<file path="src/rtl/chunked_wide_adder_if.sv">
// Operand/result bundle between a requester and the chunked wide adder.
// The master side issues start/sub/a/b; the slave side returns status and result.
// No flow-control beyond start/busy/done; start is only honoured when not busy.
interface chunked_wide_adder_if #(
  parameter int WIDTH  = 8,
  parameter int CHUNKS = 4
);
  localparam int N = WIDTH * CHUNKS;

  logic         start;
  logic         sub;
  logic [N-1:0] a;
  logic [N-1:0] b;
  logic         busy;
  logic         done;
  logic [N-1:0] result;
  logic         carry_out;
  logic         overflow;
  logic         zero;

  modport master (
    output start, sub, a, b,
    input  busy, done, result, carry_out, overflow, zero
  );

  modport slave (
    input  start, sub, a, b,
    output busy, done, result, carry_out, overflow, zero
  );
endinterface

</file>
<file path="src/rtl/chunked_wide_adder.sv">
// Wide add/subtract built from one WIDTH-bit adder stepped over CHUNKS chunks.
// Latency: CHUNKS cycles from accept to the one-cycle done pulse.
// Backpressure: start is ignored while busy; no queueing of requests.
module chunked_wide_adder #(
  parameter int WIDTH  = 8,
  parameter int CHUNKS = 4
) (
  input  logic                  clk,
  input  logic                  rst,
  chunked_wide_adder_if.slave   bus
);
  localparam int N     = WIDTH * CHUNKS;
  localparam int IDX_W = (CHUNKS > 1) ? $clog2(CHUNKS) : 1;

  typedef enum logic [1:0] {
    S_IDLE = 2'd0,
    S_RUN  = 2'd1,
    S_DONE = 2'd2
  } state_t;

  state_t             r_state;
  state_t             w_state_nxt;

  logic [IDX_W-1:0]   r_idx;
  logic               r_carry;
  logic               r_sub;
  logic [N-1:0]       r_a;
  logic [N-1:0]       r_b;
  logic [N-1:0]       r_acc;
  logic [N-1:0]       r_result;
  logic               r_cout;
  logic               r_ovf;
  logic               r_zero;

  logic               w_accept;
  logic               w_last;
  logic [WIDTH-1:0]   w_a_chunk;
  logic [WIDTH-1:0]   w_b_chunk;
  logic [WIDTH-1:0]   w_b_op;
  logic [WIDTH-1:0]   w_s;
  logic               w_prev_cout;
  logic               w_cout;
  logic [N-1:0]       w_acc_nxt;

  // A request is taken only when the sequencer is not mid-operation.
  assign w_accept = bus.start && ((r_state == S_IDLE) || (r_state == S_DONE));
  assign w_last   = (r_idx == IDX_W'(CHUNKS - 1));

  // Subtraction is a + ~b + 1; the +1 enters as the initial carry.
  assign w_b_op   = w_b_chunk ^ {WIDTH{r_sub}};

  // Select the current chunk of each operand and merge the adder sum into the accumulator.
  always_comb begin
    w_a_chunk = '0;
    w_b_chunk = '0;
    w_acc_nxt = r_acc;
    for (int k = 0; k < CHUNKS; k++) begin
      if (r_idx == IDX_W'(k)) begin
        w_a_chunk                   = r_a[k*WIDTH +: WIDTH];
        w_b_chunk                   = r_b[k*WIDTH +: WIDTH];
        w_acc_nxt[k*WIDTH +: WIDTH] = w_s;
      end
    end
  end

  behavioral_adder #(
    .WIDTH (WIDTH)
  ) u_adder (
    .A         (w_a_chunk),
    .B         (w_b_op),
    .cin       (r_carry),
    .S         (w_s),
    .prev_cout (w_prev_cout),
    .cout      (w_cout)
  );

  // State register.
  always_ff @(posedge clk or posedge rst) begin
    if (rst) begin
      r_state <= S_IDLE;
    end else begin
      r_state <= w_state_nxt;
    end
  end

  // Next-state: RUN lasts until the last chunk has been added.
  always_comb begin
    w_state_nxt = r_state;
    case (r_state)
      S_IDLE:  if (bus.start) w_state_nxt = S_RUN;
      S_RUN:   if (w_last)    w_state_nxt = S_DONE;
      S_DONE:  w_state_nxt = bus.start ? S_RUN : S_IDLE;
      default: w_state_nxt = S_IDLE;
    endcase
  end

  // Operand latch, chunk stepping and carry chain; visible outputs update only on the last chunk.
  always_ff @(posedge clk or posedge rst) begin
    if (rst) begin
      r_a      <= '0;
      r_b      <= '0;
      r_sub    <= 1'b0;
      r_idx    <= '0;
      r_carry  <= 1'b0;
      r_acc    <= '0;
      r_result <= '0;
      r_cout   <= 1'b0;
      r_ovf    <= 1'b0;
      r_zero   <= 1'b0;
    end else if (w_accept) begin
      r_a     <= bus.a;
      r_b     <= bus.b;
      r_sub   <= bus.sub;
      r_idx   <= '0;
      r_carry <= bus.sub;
      r_acc   <= '0;
    end else if (r_state == S_RUN) begin
      r_acc   <= w_acc_nxt;
      r_carry <= w_cout;
      if (w_last) begin
        r_idx    <= '0;
        r_result <= w_acc_nxt;
        r_cout   <= w_cout;
        r_ovf    <= w_prev_cout ^ w_cout;
        r_zero   <= (w_acc_nxt == '0);
      end else begin
        r_idx    <= r_idx + IDX_W'(1);
      end
    end
  end

  assign bus.busy      = (r_state == S_RUN);
  assign bus.done      = (r_state == S_DONE);
  assign bus.result    = r_result;
  assign bus.carry_out = r_cout;
  assign bus.overflow  = r_ovf;
  assign bus.zero      = r_zero;
endmodule

// WIDTH-bit ripple adder exposing the carry into the MSB for signed overflow detection.
// Latency: combinational.
// Backpressure: none.
module behavioral_adder #(
  parameter int WIDTH = 8
) (
  input  logic [WIDTH-1:0] A,
  input  logic [WIDTH-1:0] B,
  input  logic             cin,
  output logic [WIDTH-1:0] S,
  output logic             prev_cout,
  output logic             cout
);
  logic [WIDTH-1:0] w_low;
  logic [1:0]       w_top;

  // Lower WIDTH-1 bits first so the carry into the sign bit is visible on its own.
  assign w_low     = {1'b0, A[WIDTH-2:0]} + {1'b0, B[WIDTH-2:0]} + {{(WIDTH-1){1'b0}}, cin};
  assign prev_cout = w_low[WIDTH-1];
  assign w_top     = {1'b0, A[WIDTH-1]} + {1'b0, B[WIDTH-1]} + {1'b0, prev_cout};
  assign S         = {w_top[0], w_low[WIDTH-2:0]};
  assign cout      = w_top[1];
endmodule

</file>
<file path="src/flat_wrapper.sv">
// flat-port wrapper written by rule: the top's interface ports become plain ports
module chunked_wide_adder_flat 
#(
  parameter int WIDTH  = 8,
  parameter int CHUNKS = 4
)
  (clk, rst, bus_start, bus_sub, bus_a, bus_b, bus_busy, bus_done, bus_result, bus_carry_out, bus_overflow, bus_zero);
  chunked_wide_adder_if #(.WIDTH(WIDTH), .CHUNKS(CHUNKS)) bus_i ();
  input  logic clk;
  input  logic rst;
  input wire logic [$bits(bus_i.start)-1:0] bus_start;
  input wire logic [$bits(bus_i.sub)-1:0] bus_sub;
  input wire logic [$bits(bus_i.a)-1:0] bus_a;
  input wire logic [$bits(bus_i.b)-1:0] bus_b;
  output wire logic [$bits(bus_i.busy)-1:0] bus_busy;
  output wire logic [$bits(bus_i.done)-1:0] bus_done;
  output wire logic [$bits(bus_i.result)-1:0] bus_result;
  output wire logic [$bits(bus_i.carry_out)-1:0] bus_carry_out;
  output wire logic [$bits(bus_i.overflow)-1:0] bus_overflow;
  output wire logic [$bits(bus_i.zero)-1:0] bus_zero;
  assign bus_i.start = bus_start;
  assign bus_i.sub = bus_sub;
  assign bus_i.a = bus_a;
  assign bus_i.b = bus_b;
  assign bus_busy = bus_i.busy;
  assign bus_done = bus_i.done;
  assign bus_result = bus_i.result;
  assign bus_carry_out = bus_i.carry_out;
  assign bus_overflow = bus_i.overflow;
  assign bus_zero = bus_i.zero;
  chunked_wide_adder #(.WIDTH(WIDTH), .CHUNKS(CHUNKS)) u_core (.clk(clk), .rst(rst), .bus(bus_i));
endmodule
</file>
<file path="config.mk">
export PLATFORM = ihp-sg13g2
export DESIGN_NAME = chunked_wide_adder_flat
export DESIGN_NICKNAME = d
export VERILOG_FILES = /design/src/rtl/chunked_wide_adder_if.sv /design/src/rtl/chunked_wide_adder.sv /design/src/flat_wrapper.sv
export SDC_FILE = /design/constraint.sdc
export NUM_CORES = 1
export LEC_CHECK = 0
export BUFFER_PORTS_ARGS = -buffer_cell sg13g2_buf_2
export CORE_MARGIN = 22
export CORE_UTILIZATION = 61
export CTS_CLUSTER_SIZE = 8
export DETAILED_ROUTE_END_ITERATION = 8
export PLACE_DENSITY_LB_ADDON = 0.2
export SLEW_MARGIN = 20
export SYNTH_ARGS = -nofsm -noshare
export SYNTH_HDL_FRONTEND = slang
export SYNTH_SLANG_ARGS = --single-unit
</file>
<file path="constraint.sdc">
create_clock -name clk -period 7.41 [get_ports clk]
set_input_delay 0.741 -clock clk [delete_from_list [all_inputs] [get_ports clk]]
set_output_delay 0.741 -clock clk [all_outputs]
set_load 0.03 [all_outputs]
</file>
After elaboration in Yosys (flattened, before gate mapping)
Index checks and enable logic that the tools add are counted.
W data, S select, Z words.
{ "op_classes": {"eq_ne": 7, "n_mul": 0, "div": 0, "shifts": 0, "addsub": 5, "muxes": 23, "n_lt_le_gt_ge": 0, "reduce_logical": 8, "bitwise_logic": 3} }
{ "op_table": {"columns": ["operator", "n"], "rows": [
  ["$mux W8", 12],
  ["$mux W32", 2],
  ["$logic_not A32 Y1", 1],
  ["$mux W2", 5],
  ["$add A7 B7 Y8", 1],
  ["$add A8 B1 Y8", 1],
  ["$xor A8 B8 Y8", 1],
  ["$eq A2 B2 Y1 const B", 3],
  ["$pmux W2 S3", 1],
  ["$eq A2 B1 Y1 const B", 2],
  ["$logic_not A2 Y1", 2],
  ["$mux W1", 3],
  ["$reduce_and A3 Y1", 1],
  ["$add A1 B1 Y2", 1],
  ["$add A2 B1 Y2", 1],
  ["$add A2 B1 Y2 const B", 1],
  ["$ne A2 B1 Y1 const B", 1],
  ["$ne A2 B2 Y1 const B", 1],
  ["$reduce_and A2 Y1", 1],
  ["$reduce_bool A2 Y1", 1],
  ["$logic_and A1 B1 Y1", 1],
  ["$logic_or A1 B1 Y1", 1],
  ["$not A1 Y1", 1],
  ["$xor A1 B1 Y1", 1]
]} }
{ "totals": {"reg_bits": 137, "ramBits": 0, "output_inout_bits": 37, "wordCells": 57, "romBits": 0, "n_memories": 0, "input_bits": 68, "latch_bits": 0} }

Longest topological paths before layout
Gate-level depths: netlist of run 1.
{ "logic_depth": {"depth_word": 12, "depth_mapped": 15, "mapped_depth_nobuf": 11} }

Hierarchy
From an unflattened synthesis of run 1, not the netlist that was laid out.
{ "hier_totals": {"cells_unflattened": 502, "hier_area_um2": 11464.9} }
{ "by_module_without_submodules": {"columns": ["mod", "cells_each", "seq_area_each_um2", "area_each_um2", "n_inst"], "rows": [
  ["chunked_wide_adder", 445, 6515.5, 10862.6, 1],
  ["behavioral_adder", 57, 0.0, 602.3, 1]
]} }

Least setup slack after synthesis of run 1
Ideal clock, no wire load.
{ "synth_timing": {"kind": "reg2reg", "startpoint": "register u_core.r_idx[1]", "endpoint": "register u_core.r_zero, in the netlist u_core.bus.zero", "setup_slack_ns": 5.299, "t_required_ns": 7.293, "period_less_slack_ns": 2.111, "t_arrival_ns": 1.994, "setup_time_ns": 0.117, "stages_incl_launch_ff": 12, "path_buffers": 1, "path_cell_list": "dfrbpq_1 > mux4_1 > nor2b_2 > o21ai_1 > a221oi_1 > or4_1 > buf_4 > o21ai_1 > xnor2_1 > a221oi_1 > nor4_1 > a21o_1"} }
{ "synth_via": {"elab_chain_cells": 11, "word_cells_on_any_way": 23, "cone_classes": "add/sub (4); eq/ne (3); mux (12); bitwise (1); reduce/logical (3)"} }
{ "synth_lines": {"columns": ["item", "line", "text"], "rows": [
  ["from (decl)", "chunked_wide_adder.sv:24", "logic [IDX_W-1:0] r_idx;"],
  ["from (signal assigned)", "chunked_wide_adder.sv:127", "r_idx <= r_idx + IDX_W'(1);"],
  ["$logic_not A2 Y1", "chunked_wide_adder.sv:58", "if (r_idx == IDX_W'(k)) begin"],
  ["$mux W8 (4 in a row)", "chunked_wide_adder.sv:58", null],
  ["$xor A8 B8 Y8", "chunked_wide_adder.sv:50", "assign w_b_op = w_b_chunk ^ {WIDTH{r_sub}};"],
  ["$add A7 B7 Y8", "chunked_wide_adder.sv:157", "assign w_low = {1'b0, A[WIDTH-2:0]} + {1'b0, B[WIDTH-2:0]} + {{(WIDTH-1){1'b0}}, cin};"],
  ["$add A8 B1 Y8", "chunked_wide_adder.sv:157", null],
  ["$add A2 B1 Y2", "chunked_wide_adder.sv:159", "assign w_top = {1'b0, A[WIDTH-1]} + {1'b0, B[WIDTH-1]} + {1'b0, prev_cout};"],
  ["$mux W8", "chunked_wide_adder.sv:58", null],
  ["$logic_not A32 Y1", "chunked_wide_adder.sv:125", "r_zero <= (w_acc_nxt == '0);"],
  ["to (signal assigned)", "chunked_wide_adder.sv:125", null],
  ["to (decl)", "chunked_wide_adder.sv:33", "logic r_zero;"]
]} }
Several ways; a longest one is shown, not always the timed one.
A chain may end at the register's enable or synchronous reset.

Worst setup path in the final report of run 1
{ "layout_timing": {"startpoint": "register u_core.r_idx[0]", "endpoint": "register u_core.r_zero, in the netlist u_core.bus.zero"} }
Same word-level chain as after synthesis.

==> impl_summary.md, run 1 <==
Placement
The count of input and output buffers is roughly 100. Including well taps, the total number of placed cells is about 700. The cell area after placement is around 13000 sq um. The HPWL after detailed placement is about 18 mm.

The global placement routability congestion is 0.546.

Clock network
After clock tree synthesis, the flow added hold-fix buffers numbering 0. Clock tree synthesis selected as its root buffer the cell buf_8. The number of H-tree levels is 5.

The clock insertion delay at the later pin of the skew report is between 0.3 and 0.4 ns. After clock tree synthesis, the repair step resized 0 gates. The number of clock sinks is about 130. Counting along the longest clock path gives a buffer depth of 3.

The number of setup buffers added after CTS is 0. The CTS clock-pin slew for the worst setup and hold paths is 0.03 ns. The TritonCTS clock tree is built. The number of buffers added by the clock tree synthesis step is 49.

Timing
For the pin with the worst max-slew slack, the measured transition is around 0.40 ns. The final count of hold timing violations is 0. The number of endpoints failing setup at the final stage is 0. The number of max-fanout violations in the final report is 1. The largest clock skew in the final design is 0.0118 ns. The setup TNS after final layout is 0 ns.

Static timing analysis puts the maximum clock frequency at roughly 360 MHz. The number of max-slew violations in the final report came to 0. Setup repair after global routing left no endpoint under its margin. The final cycle utilization of the critical path is 0.371.

The worst path needs ~2.8 ns of the cycle, external delays included. The max-slew headroom at the worst pin is 0.842.

Worst setup path
STA classifies the critical path startpoint as a register. The delay of the slowest cell on the worst path is around 0.34 ns. The slowest stage cell on the critical path is buf_1. The data required time of the critical path is 7.66 ns.

The critical path goes through buf_1, mux4_1, xnor2_1, o21ai_1, a221oi_1, or4_1, o21ai_1, xnor2_1, a221oi_1, nor4_1, a21o_1. The end of the worst register-to-register path is u_core.bus.zero. Grouping stages by cell kind, the critical path spends the most delay in compound AO/OA/AOI/OAI gates.

By startpoint and endpoint, the worst setup path is classified as reg2reg. The critical path ends at u_core.bus.zero. The buffering stage count on the worst path with inverters included is 1. The startpoint identified for the worst register-to-register timing path is u_core.r_idx[0].

The cell count along the critical path is 11. In this run the worst path has a maximum fanout of 8. The path depth of the worst reg2reg path is 11. The setup slack of the worst register-to-register path is around 4.7 ns. At the worst endpoint, the arrival time is around 3 ns. STA classifies the critical path endpoint as a register. The start point of the critical path is u_core.r_idx[0].

Floorplanning
After floorplanning, the core was divided into 36 placement rows. The horizontal die dimension is between 150 and 200 um. The starting utilization of the core area is 0.626. The die outline area is ~34000 sq um. During tapcell insertion the tool placed 0 well taps. The floorplan step set the die height to 183 um. The placeable core region is ~19000 sq um. The total I/O pin count is 105.

Layout
The layout-stage area growth over the synthesis result is 21.7%. The final instance count without filler cells is ~750. The library cells used most frequently in the layout, excluding fill and tap cells, are dfrbpq_1, buf_2, mux2_1, buf_1, o21ai_1. The library cell used most frequently in the layout, excluding fill and tap cells, is dfrbpq_1. The antenna diode instance count is 0. The layout has approximately 730 filler cells. At the end of the flow, the number of nets in the layout was between 800 and 900. The share of final-layout standard cells stronger than drive strength 1 is 0.207. After routing the design area is approximately 14000 sq um.

Drt
The number of remaining DRC errors is 0. The routed design has 23.2 mm of wire. Before antenna repair, the detailed router went through 4 iterations. The per-cell via count in the routed design is around 6.6. In this run, the number of DRC markers left after iteration 0 of detailed routing was 339. After detailed routing, the average wire length per cell comes to just over 30 um. The number of antenna-violating nets in the routed design is 0.

The detailed-route via count is 4985.

Synthesis
The post-synthesis instance area is 11900 sq um. Dividing the synthesized area by the synthesized cell count gives about 21 sq um. The synthesized design contains approximately 130 register bits. The count of synthesis-stage warnings from yosys is 1. The number of nets produced by synthesis is roughly 640.

The largest total area in the synthesized netlist belongs to dfrbpq_1. Synthesis handed over a netlist of 568 instances. The sequential-to-total area share from yosys stat is 0.554.

By area the synthesized netlist is led by dfrbpq_1, mux2_1, mux4_1, o21ai_1, nand3_1. The number of library cell types mapped by synthesis is 33. The most used flip-flop cell after synthesis is dfrbpq_1. Of the post-synthesis cell area, the dominant cell type holds 0.554.

GRT
Global routing finished with a remaining overflow of 0. The total track usage is 0.0940. The initial antenna violation count is 0.

Entering global routing, the biggest net connects 17 pins. The number of global-route vias before repair was ~5100. The first global-routing pass estimated around 36 mm of wire.

Status
The checks that failed: max-fanout violations. The flow ran to the end, but the final reports show violations.

Job
The tool flagged a number of max-cap violations equal to 0.

Hold path
The min-delay analysis places its worst path in the category reg2reg.
metrics by stage:
stage / setup slack, ns / hold WS, ns / util
2_1_floorplan: 4.17 / 0.267 / -
3_3_place_gp: 4.85 / 0.269 / 0.680
3_5_place_dp: 4.70 / 0.280 / 0.680
4_1_cts: 4.71 / 0.287 / 0.761
5_1_grt: 4.55 / 0.295 / 0.761
6_report: 4.66 / 0.281 / 0.761
Yosys cell counts, drive strengths merged (10+ instances only):
| cell | n |
|---|---|
| a21o | 12 |
| a21oi | 15 |
| and2 | 10 |
| buf | 36 |
| dfrbpq | 134 |
| inv | 19 |
| mux2 | 84 |
| mux4 | 17 |
| nand2 | 30 |
| nand2b | 11 |
| nand3 | 36 |
| nor2 | 36 |
| nor3 | 12 |
| o21ai | 57 |
| xnor2 | 18 |
routing by layer:
| layer | global-route usage | vias up | wire length [um] |
|---|---|---|---|
| Metal5 | 0 | - | 12 |
| Metal4 | 0.00134 | 2 | 1120 |
| Metal3 | 0.139 | 183 | 9570 |
| Metal2 | 0.249 | 2286 | 12500 |
| Metal1 | - | 2514 | - |
kinds of logic (layout without fill, tap and decap cells):
logic type / after synthesis / in the layout / share of synthesized area
muxes: 101 / 101 / 0.183
xor gates and xnor gates: 22 / 22 / 0.0269
DFF: 134 / 134 / 0.554
AOI/OAI and AO/OA: 95 / 95 / 0.0792
buffers and inverters: 55 / 239 / 0.0392
and+or+nand+nor: 161 / 161 / 0.118
final cells by class:
cell class	count	area (sq um)	share of cell area
Clock inverter	6	32.7	0.00226
Clock buffer	49	1500	0.104
Sequential cell	134	6560	0.455
Inverter	19	109	0.00755
Timing Repair Buffer	165	1390	0.0961
Multi-Input combinational cell	379	4830	0.335
how the worst min path moves through the flow:
stage,startpoint,to,cells past startpoint
finish,u_core.bus.result[26],u_core.bus.result[26],2
global route,u_core.bus.result[26],u_core.bus.result[26],2
CTS,u_core.bus.result[26],u_core.bus.result[26],2
detailed placement,u_core.bus.result[26],u_core.bus.result[26],2
global placement,u_core.bus.result[4],u_core.bus.result[4],2
floorplan,u_core.r_acc[8],u_core.r_acc[8],2
flip-flops by register name, summed over array words and instances, names as in the netlist:
name                  cells
u_core.bus.result        32
u_core.r_a               32
u_core.r_b               32
u_core.r_acc             29
u_core.r_idx              2
u_core.r_state            2
u_core.bus.carry_out      1
u_core.bus.overflow       1
u_core.bus.zero           1
u_core.r_carry            1
u_core.r_sub              1
worst min-delay path, cell delays in order (launching register included):
cell and delay [ns]:
dfrbpq_1 0.17, nand2_1 0.04, o21ai_1 0.04
Power of run 1 is not shown: default switching activity piles up to over one toggle a cycle in this logic, so the estimate is an artifact.
==> run 2, diff against run 1 <==
--- a/config.mk
+++ b/config.mk
@@ -7,7 +7,7 @@
 export LEC_CHECK = 0
 export BUFFER_PORTS_ARGS = -buffer_cell sg13g2_buf_2
 export CORE_MARGIN = 22
-export CORE_UTILIZATION = 61
+export CORE_UTILIZATION = 57
 export CTS_CLUSTER_SIZE = 8
 export DETAILED_ROUTE_END_ITERATION = 8
 export PLACE_DENSITY_LB_ADDON = 0.2
==> constraint.sdc (replaced) <==
create_clock -name clk -period 2.8 [get_ports clk]
set_input_delay 0.28 -clock clk [delete_from_list [all_inputs] [get_ports clk]]
set_output_delay 0.28 -clock clk [all_outputs]
set_load 0.03 [all_outputs]
==> run 2 against run 1 <==
  * Utilization shrank 4.3 points
  * Critical path depth did not move
  * Clock-buffer cell count unchanged
  * The run still ends with max-fanout violations unresolved
  * Largest cell class unchanged
  * Design area rose by 0.35%
  * Global-route usage fell by 0.40 points
  * Hold slack got worse by 0.20 ns
  * Register-to-register slack lost 4.5 ns
==> impl_summary.md, run 2 (synthesis results as in run 1) <==
Status
Result of the run: finished with violations (unchanged). Violated checks: max-fanout violations (unchanged).

Worst setup path
The buffering stage count on the worst path with inverters included is 1 (unchanged). The delay of the slowest cell on the worst path is 0.31 ns (was 0.34 ns). The slowest stage cell on the critical path is or4_1 (was buf_1). The cell count along the critical path is 11 (unchanged). The data required time of the critical path came to 3.05 ns (was 7.66 ns). The dominant delay contributor by cell family on the critical path is compound AO/OA/AOI/OAI gates (unchanged). The path depth of the worst reg2reg path is 11 (unchanged). The type of element capturing the critical path is a register (unchanged). The critical path arrival was 2.87 ns (was 3.01 ns). The startpoint class of the critical path is a register (unchanged).

Critical-path cell list: buf_2, mux4_1, nor2b_2, o21ai_1, a221oi_1, or4_1, o21ai_1, xnor2_1, a221oi_1, nor4_1, a21o_1 (was buf_1, mux4_1, xnor2_1, o21ai_1, a221oi_1, or4_1, o21ai_1, xnor2_1, a221oi_1, nor4_1, a21o_1). The critical path class is reg2reg (unchanged). The largest fanout on the critical path is 7 (was 8).

Drt
The total routed wirelength is 23.7 mm (was 23.2 mm). The per-cell via count in the routed design is 6.60 (was 6.63). The detailed-route via count is 4996 (was 4985). The iteration count of the initial detailed-routing pass is 5 (was 4). The number of DRC markers in iteration 0 is 263 (was 339).

The number of remaining DRC errors came to 0 (unchanged). The detailed-route wire length per cell is 31.3 um (was 30.8 um). The number of antenna-violating nets in the routed design was 0 (unchanged).

Clock network
The maximum number of buffers from clock root to sink was 3 (unchanged). The number of H-tree levels is 5 (unchanged). The TritonCTS clock tree was built (unchanged). The clock insertion delay at the later pin of the skew report is 0.37 ns (about the same). The CTS clock-pin slew for the worst setup and hold paths is 0.03 ns (about the same).

The library cell used as clock root buffer is buf_8 (unchanged). The number of buffers added by the clock tree synthesis step is 49 (unchanged). The count of hold buffers inserted by post-cts repair is 0 (unchanged). The number of setup buffers added after CTS came to 0 (unchanged). The number of clock sinks is 134 (unchanged). The number of gates given a new drive strength after cts is 0 (unchanged).

Layout
The area taken by multi-input logic gates is 4830 sq um (unchanged). The final layout net count was 821 (was 816). The share of final-layout standard cells stronger than drive strength 1 is 0.213 (was 0.207).

Leading cell types in the layout, fill and taps excluded: dfrbpq_1, buf_2, mux2_1, buf_1, o21ai_1 (unchanged). The register cell area after layout came to 6560 sq um (unchanged). The most common cell after layout, fill and taps aside was dfrbpq_1 (unchanged).

The layout-stage area growth over the synthesis result was 22.1% (was 21.7%). The count of filler cells inserted in the layout was 844 (was 729). The antenna diode instance count is 0 (unchanged). The utilization after layout is 0.719 (was 0.761).

Timing
The minimum clock period is 2.62 ns (was 2.75 ns). The number of endpoints failing setup at the final stage was 0 (unchanged). The max-slew headroom at the worst pin is 0.821 (was 0.842).

The timing-limited maximum frequency is 382 MHz (was 364 MHz). The largest clock skew in the final design came to 0.00588 ns (was 0.0118 ns). The number of max-slew violations in the final report came to 0 (unchanged). The final cycle utilization of the critical path is 0.936 (was 0.371). RSZ-0062 raised after global routing: no (unchanged). The setup TNS after final layout came to 0 ns (unchanged). The worst hold slack across all endpoints is 0.0800 ns (was 0.281 ns). The final count of hold timing violations was 0 (unchanged). The number of max-fanout violations in the final report is 1 (unchanged). The measured slew at the worst slew-check pin is 0.449 ns (was 0.397 ns).

Floorplanning
The total I/O pin count is 105 (unchanged). The placeable core region is 20100 sq um (was 18900 sq um). The vertical extent of the die is 188 um (was 183 um). The die outline area was 35400 sq um (was 33600 sq um). The starting utilization of the core area is 0.589 (was 0.626).

The tap cell count came to 0 (unchanged). The site row count is 37 (was 36). The horizontal die dimension was 188 um (was 183 um).

GRT
The total track usage is 0.0900 (was 0.0940). The initial antenna violation count is 0 (unchanged). The wire length of the first global-routing pass is 36.6 mm (was 36.0 mm). The number of global-route vias before repair was 5159 (was 5122). The leftover overflow at the end of global routing is 0 (unchanged).

The pin count of the biggest net entering global routing was 17 (unchanged).

Hold path
The count of cells along the worst hold path is 3 (was 2). The class of the most critical hold timing path is in2reg (was reg2reg).

Placement
The global placement routability congestion is 0.557 (was 0.546). The count of input and output buffers came to 104 (unchanged). The HPWL after detailed placement was 18.2 mm (was 17.7 mm).

Job
The reported max-cap violation count is 0 (unchanged).
run 2: cell types whose count changed in the layout (fill, tap and decap cells not counted), sizes merged:
cell  delta
buf      +5
run 2: path summary, 6_finish.rpt:
kind | startpoint | end | slack, ns
min in group asynchronous | rst | u_core.r_a[29] | 0.23
min | bus_a[19] | u_core.r_a[19] | 0.08
max reg2reg | u_core.r_idx[0] | u_core.bus.zero | 0.18
max | u_core.r_idx[0] | u_core.bus.zero | 0.18
min reg2reg | u_core.bus.result[11] | u_core.bus.result[11] | 0.28
max in group asynchronous | rst | u_core.r_b[2] | 1.85
run 2: stage by stage:
step / instance area [sq um] / worst slack, ns / std cells
CTS: 14500 / 0.211 / 757
floorplan: 11900 / 0.0230 / 568
finish: 14500 / 0.180 / 757
global route: 14500 / 0.00706 / 757
detailed placement: 12900 / 0.224 / 702
global placement: 12900 / 0.385 / 702
run 2: metal layers:
layer   track usage  vias to the layer above  wire (um)
Metal5            0                        -         18
Metal3        0.141                      183      10400
Metal1            -                     2525          -
Metal4     0.000377                        4        882
Metal2        0.229                     2284      12400
run 2: worst register-to-register path: cells and delay by family, from the launching register on:
kind                      cells  stage delay, ns
AOI/OAI and AO/OA             5            0.85
xor gates and xnor gates      1            0.31
buffers and inverters         1            0.20
DFF                           1            0.28
muxes                         1            0.25
and+or+nand+nor               3            0.62
run 2: cell type report:
cell class / instances / area share
flip-flops and latches: 134 / 0.453
multi-input cells: 379 / 0.334
clock buffers: 49 / 0.104
repair buffers: 170 / 0.0993
inverters: 19 / 0.00752
clock inverters: 6 / 0.00226
Power of run 2 is left out for the same reason.
==> run 3, diff against run 2 <==
--- a/config.mk
+++ b/config.mk
@@ -6,7 +6,7 @@
 export NUM_CORES = 1
 export LEC_CHECK = 0
 export BUFFER_PORTS_ARGS = -buffer_cell sg13g2_buf_2
-export CORE_MARGIN = 22
+export CORE_MARGIN = 25
 export CORE_UTILIZATION = 57
 export CTS_CLUSTER_SIZE = 8
 export DETAILED_ROUTE_END_ITERATION = 8
==> run 3 against run 2 <==
  * The run still ends with max-fanout violations unresolved
  * Non-clock buffer count fell by 1
  * Hold slack got worse by 0.0015 ns
  * Critical path type unchanged
  * Setup slack improved by 0.025 ns
  * Clock skew rose by 0.0025 ns
  * Critical path depth rose by 1
  * Wire length rose by 0.84%
==> impl_summary.md, run 3 (synthesis results as in run 1) <==
Drt
The total routed wirelength is 23.9 mm (was 23.7 mm). The per-cell via count in the routed design is 6.55 (was 6.60). The detailed-route wire length per cell is 31.6 um (was 31.3 um). The number of remaining DRC errors was 0 (unchanged).

The number of DRC markers in iteration 0 was 271 (was 263). The detailed-route via count is 4950 (was 4996). The number of antenna-violating nets in the routed design came to 0 (unchanged). The iteration count of the initial detailed-routing pass came to 4 (was 5).

Worst setup path
The critical path arrival came to 2.85 ns (was 2.87 ns). The largest fanout on the critical path came to 8 (was 7). The setup slack of the worst register-to-register path was 0.20 ns (was 0.18 ns).

The startpoint of the worst-slack reg-to-reg timing path is u_core.r_idx[0] (unchanged). The critical path class is reg2reg (unchanged). The type of element capturing the critical path is a register (unchanged). The startpoint class of the critical path is a register (unchanged). The data required time of the critical path is 3.05 ns (about the same). The start point of the critical path is u_core.r_idx[0] (unchanged).

Clock network
The number of H-tree levels is 5 (unchanged). The CTS clock-pin slew for the worst setup and hold paths was 0.03 ns (about the same). The number of gates given a new drive strength after cts is 0 (unchanged).

The number of buffers added by the clock tree synthesis step is 49 (unchanged). The number of clock sinks is 134 (unchanged). The maximum number of buffers from clock root to sink is 3 (unchanged). The clock insertion delay at the later pin of the skew report is 0.37 ns (about the same). The count of hold buffers inserted by post-cts repair is 0 (unchanged). The TritonCTS clock tree is built (unchanged). The library cell used as clock root buffer is buf_8 (unchanged).

GRT
The number of global-route vias before repair is 5242 (was 5159). The total track usage came to 0.0863 (was 0.0900). The wire length of the first global-routing pass came to 36.7 mm (was 36.6 mm). The Metal2 track utilization from global routing is 0.214 (was 0.229). The initial antenna violation count was 0 (unchanged).

The leftover overflow at the end of global routing is 0 (unchanged). The Metal4 track demand over resource was 0.00323 (was 0.000377). The pin count of the biggest net entering global routing came to 17 (unchanged). The busiest layer in global routing is Metal2 (unchanged). The Metal3 track demand over resource in global routing came to 0.136 (was 0.141).

Layout
The most common cell after layout, fill and taps aside is dfrbpq_1 (unchanged). The register cell area after layout is 6560 sq um (unchanged). The share of final-layout standard cells stronger than drive strength 1 came to 0.213 (about the same).

The antenna diode instance count was 0 (unchanged). The count of filler cells inserted in the layout is 837 (was 844). The layout-stage area growth over the synthesis result is 22.0% (was 22.1%). The final layout net count came to 820 (was 821). The area taken by multi-input logic gates is 4830 sq um (unchanged). Leading cell types in the layout, fill and taps excluded: dfrbpq_1, buf_2, mux2_1, buf_1, o21ai_1 (unchanged).

Timing
The measured slew at the worst slew-check pin is 0.413 ns (was 0.449 ns). The max-slew headroom at the worst pin was 0.835 (was 0.821). The largest clock skew in the final design is 0.00843 ns (was 0.00588 ns). The number of max-slew violations in the final report was 0 (unchanged). The setup TNS after final layout was 0 ns (unchanged).

RSZ-0062 raised after global routing: no (unchanged). The number of max-fanout violations in the final report came to 1 (unchanged). The worst hold slack across all endpoints is 0.0785 ns (was 0.0800 ns). The minimum clock period is 2.60 ns (was 2.62 ns). The final count of hold timing violations came to 0 (unchanged). The timing-limited maximum frequency is 385 MHz (was 382 MHz). The final cycle utilization of the critical path is 0.927 (was 0.936).

The number of endpoints failing setup at the final stage is 0 (unchanged).

Floorplanning
The total I/O pin count was 105 (unchanged). The tap cell count is 0 (unchanged). The die outline area is 37700 sq um (was 35400 sq um). The placeable core region was 20100 sq um (about the same). The starting utilization of the core area is 0.591 (was 0.589). The vertical extent of the die is 194 um (was 188 um). The site row count is 37 (unchanged). The horizontal die dimension was 194 um (was 188 um).

Status
Violated checks: max-fanout violations (unchanged). Result of the run: finished with violations (unchanged).

Hold path
The hold path startpoint is bus_a[27] (was bus_a[19]). The class of the most critical hold timing path was in2reg (unchanged).

Placement
The HPWL after detailed placement is 18.5 mm (was 18.2 mm). The count of input and output buffers came to 104 (unchanged). The global placement routability congestion is 0.554 (was 0.557).

Job
The reported max-cap violation count came to 0 (unchanged).
==> run 3: worst max-delay path, stage by stage, from the launching register on <==
cell	delay, ns
dfrbpq_1	0.36
buf_1	0.23
mux4_1	0.31
xnor2_1	0.17
nor2_1	0.08
and2_1	0.09
nor4_1	0.34
nand3_1	0.15
nand2_1	0.18
a21o_1	0.16
nand4_1	0.14
nor4_1	0.14
a21o_1	0.14
==> run 3: path summary, 6_finish.rpt <==
path,to,cells after the start
max reg2reg,u_core.bus.zero,12
max,u_core.bus.zero,12
min in group asynchronous,u_core.r_acc[4],2
min,u_core.r_a[27],3
max in group asynchronous,u_core.r_b[9],6
min reg2reg,u_core.bus.result[11],2
==> run 3: layout make-up <==
type / instances / share of cell area
flip-flops and latches: 134 / 0.454
multi-input cells: 379 / 0.334
clock buffers: 49 / 0.104
repair buffers: 169 / 0.0988
inverters: 19 / 0.00752
clock inverters: 6 / 0.00226
==> run 3: routing by layer <==
layer   wire length [um]  share of wire  up-vias
Metal2             12500           0.52     2280
Metal1                 -              -     2534
Metal5                 0              0        -
Metal4               785          0.033        0
Metal3             10600           0.44      136
==> run 3: what timing repair did <==
item,in CTS,in global routing
hold endpoints to repair,0,0
setup endpoints to repair,0,1
setup buffers,0,2
==> run 3: metrics by stage <==
stage	std cells	instance area (sq um)	utilization	setup WS, ns
finish	756	14500	0.721	0.205
global route	756	14500	0.721	0.0181
CTS	754	14500	0.720	0.196
detailed placement	699	12900	0.643	0.218
global placement	699	12900	0.643	0.351
floorplan	568	11900	-	0.0230
Power of run 3 is left out for the same reason.
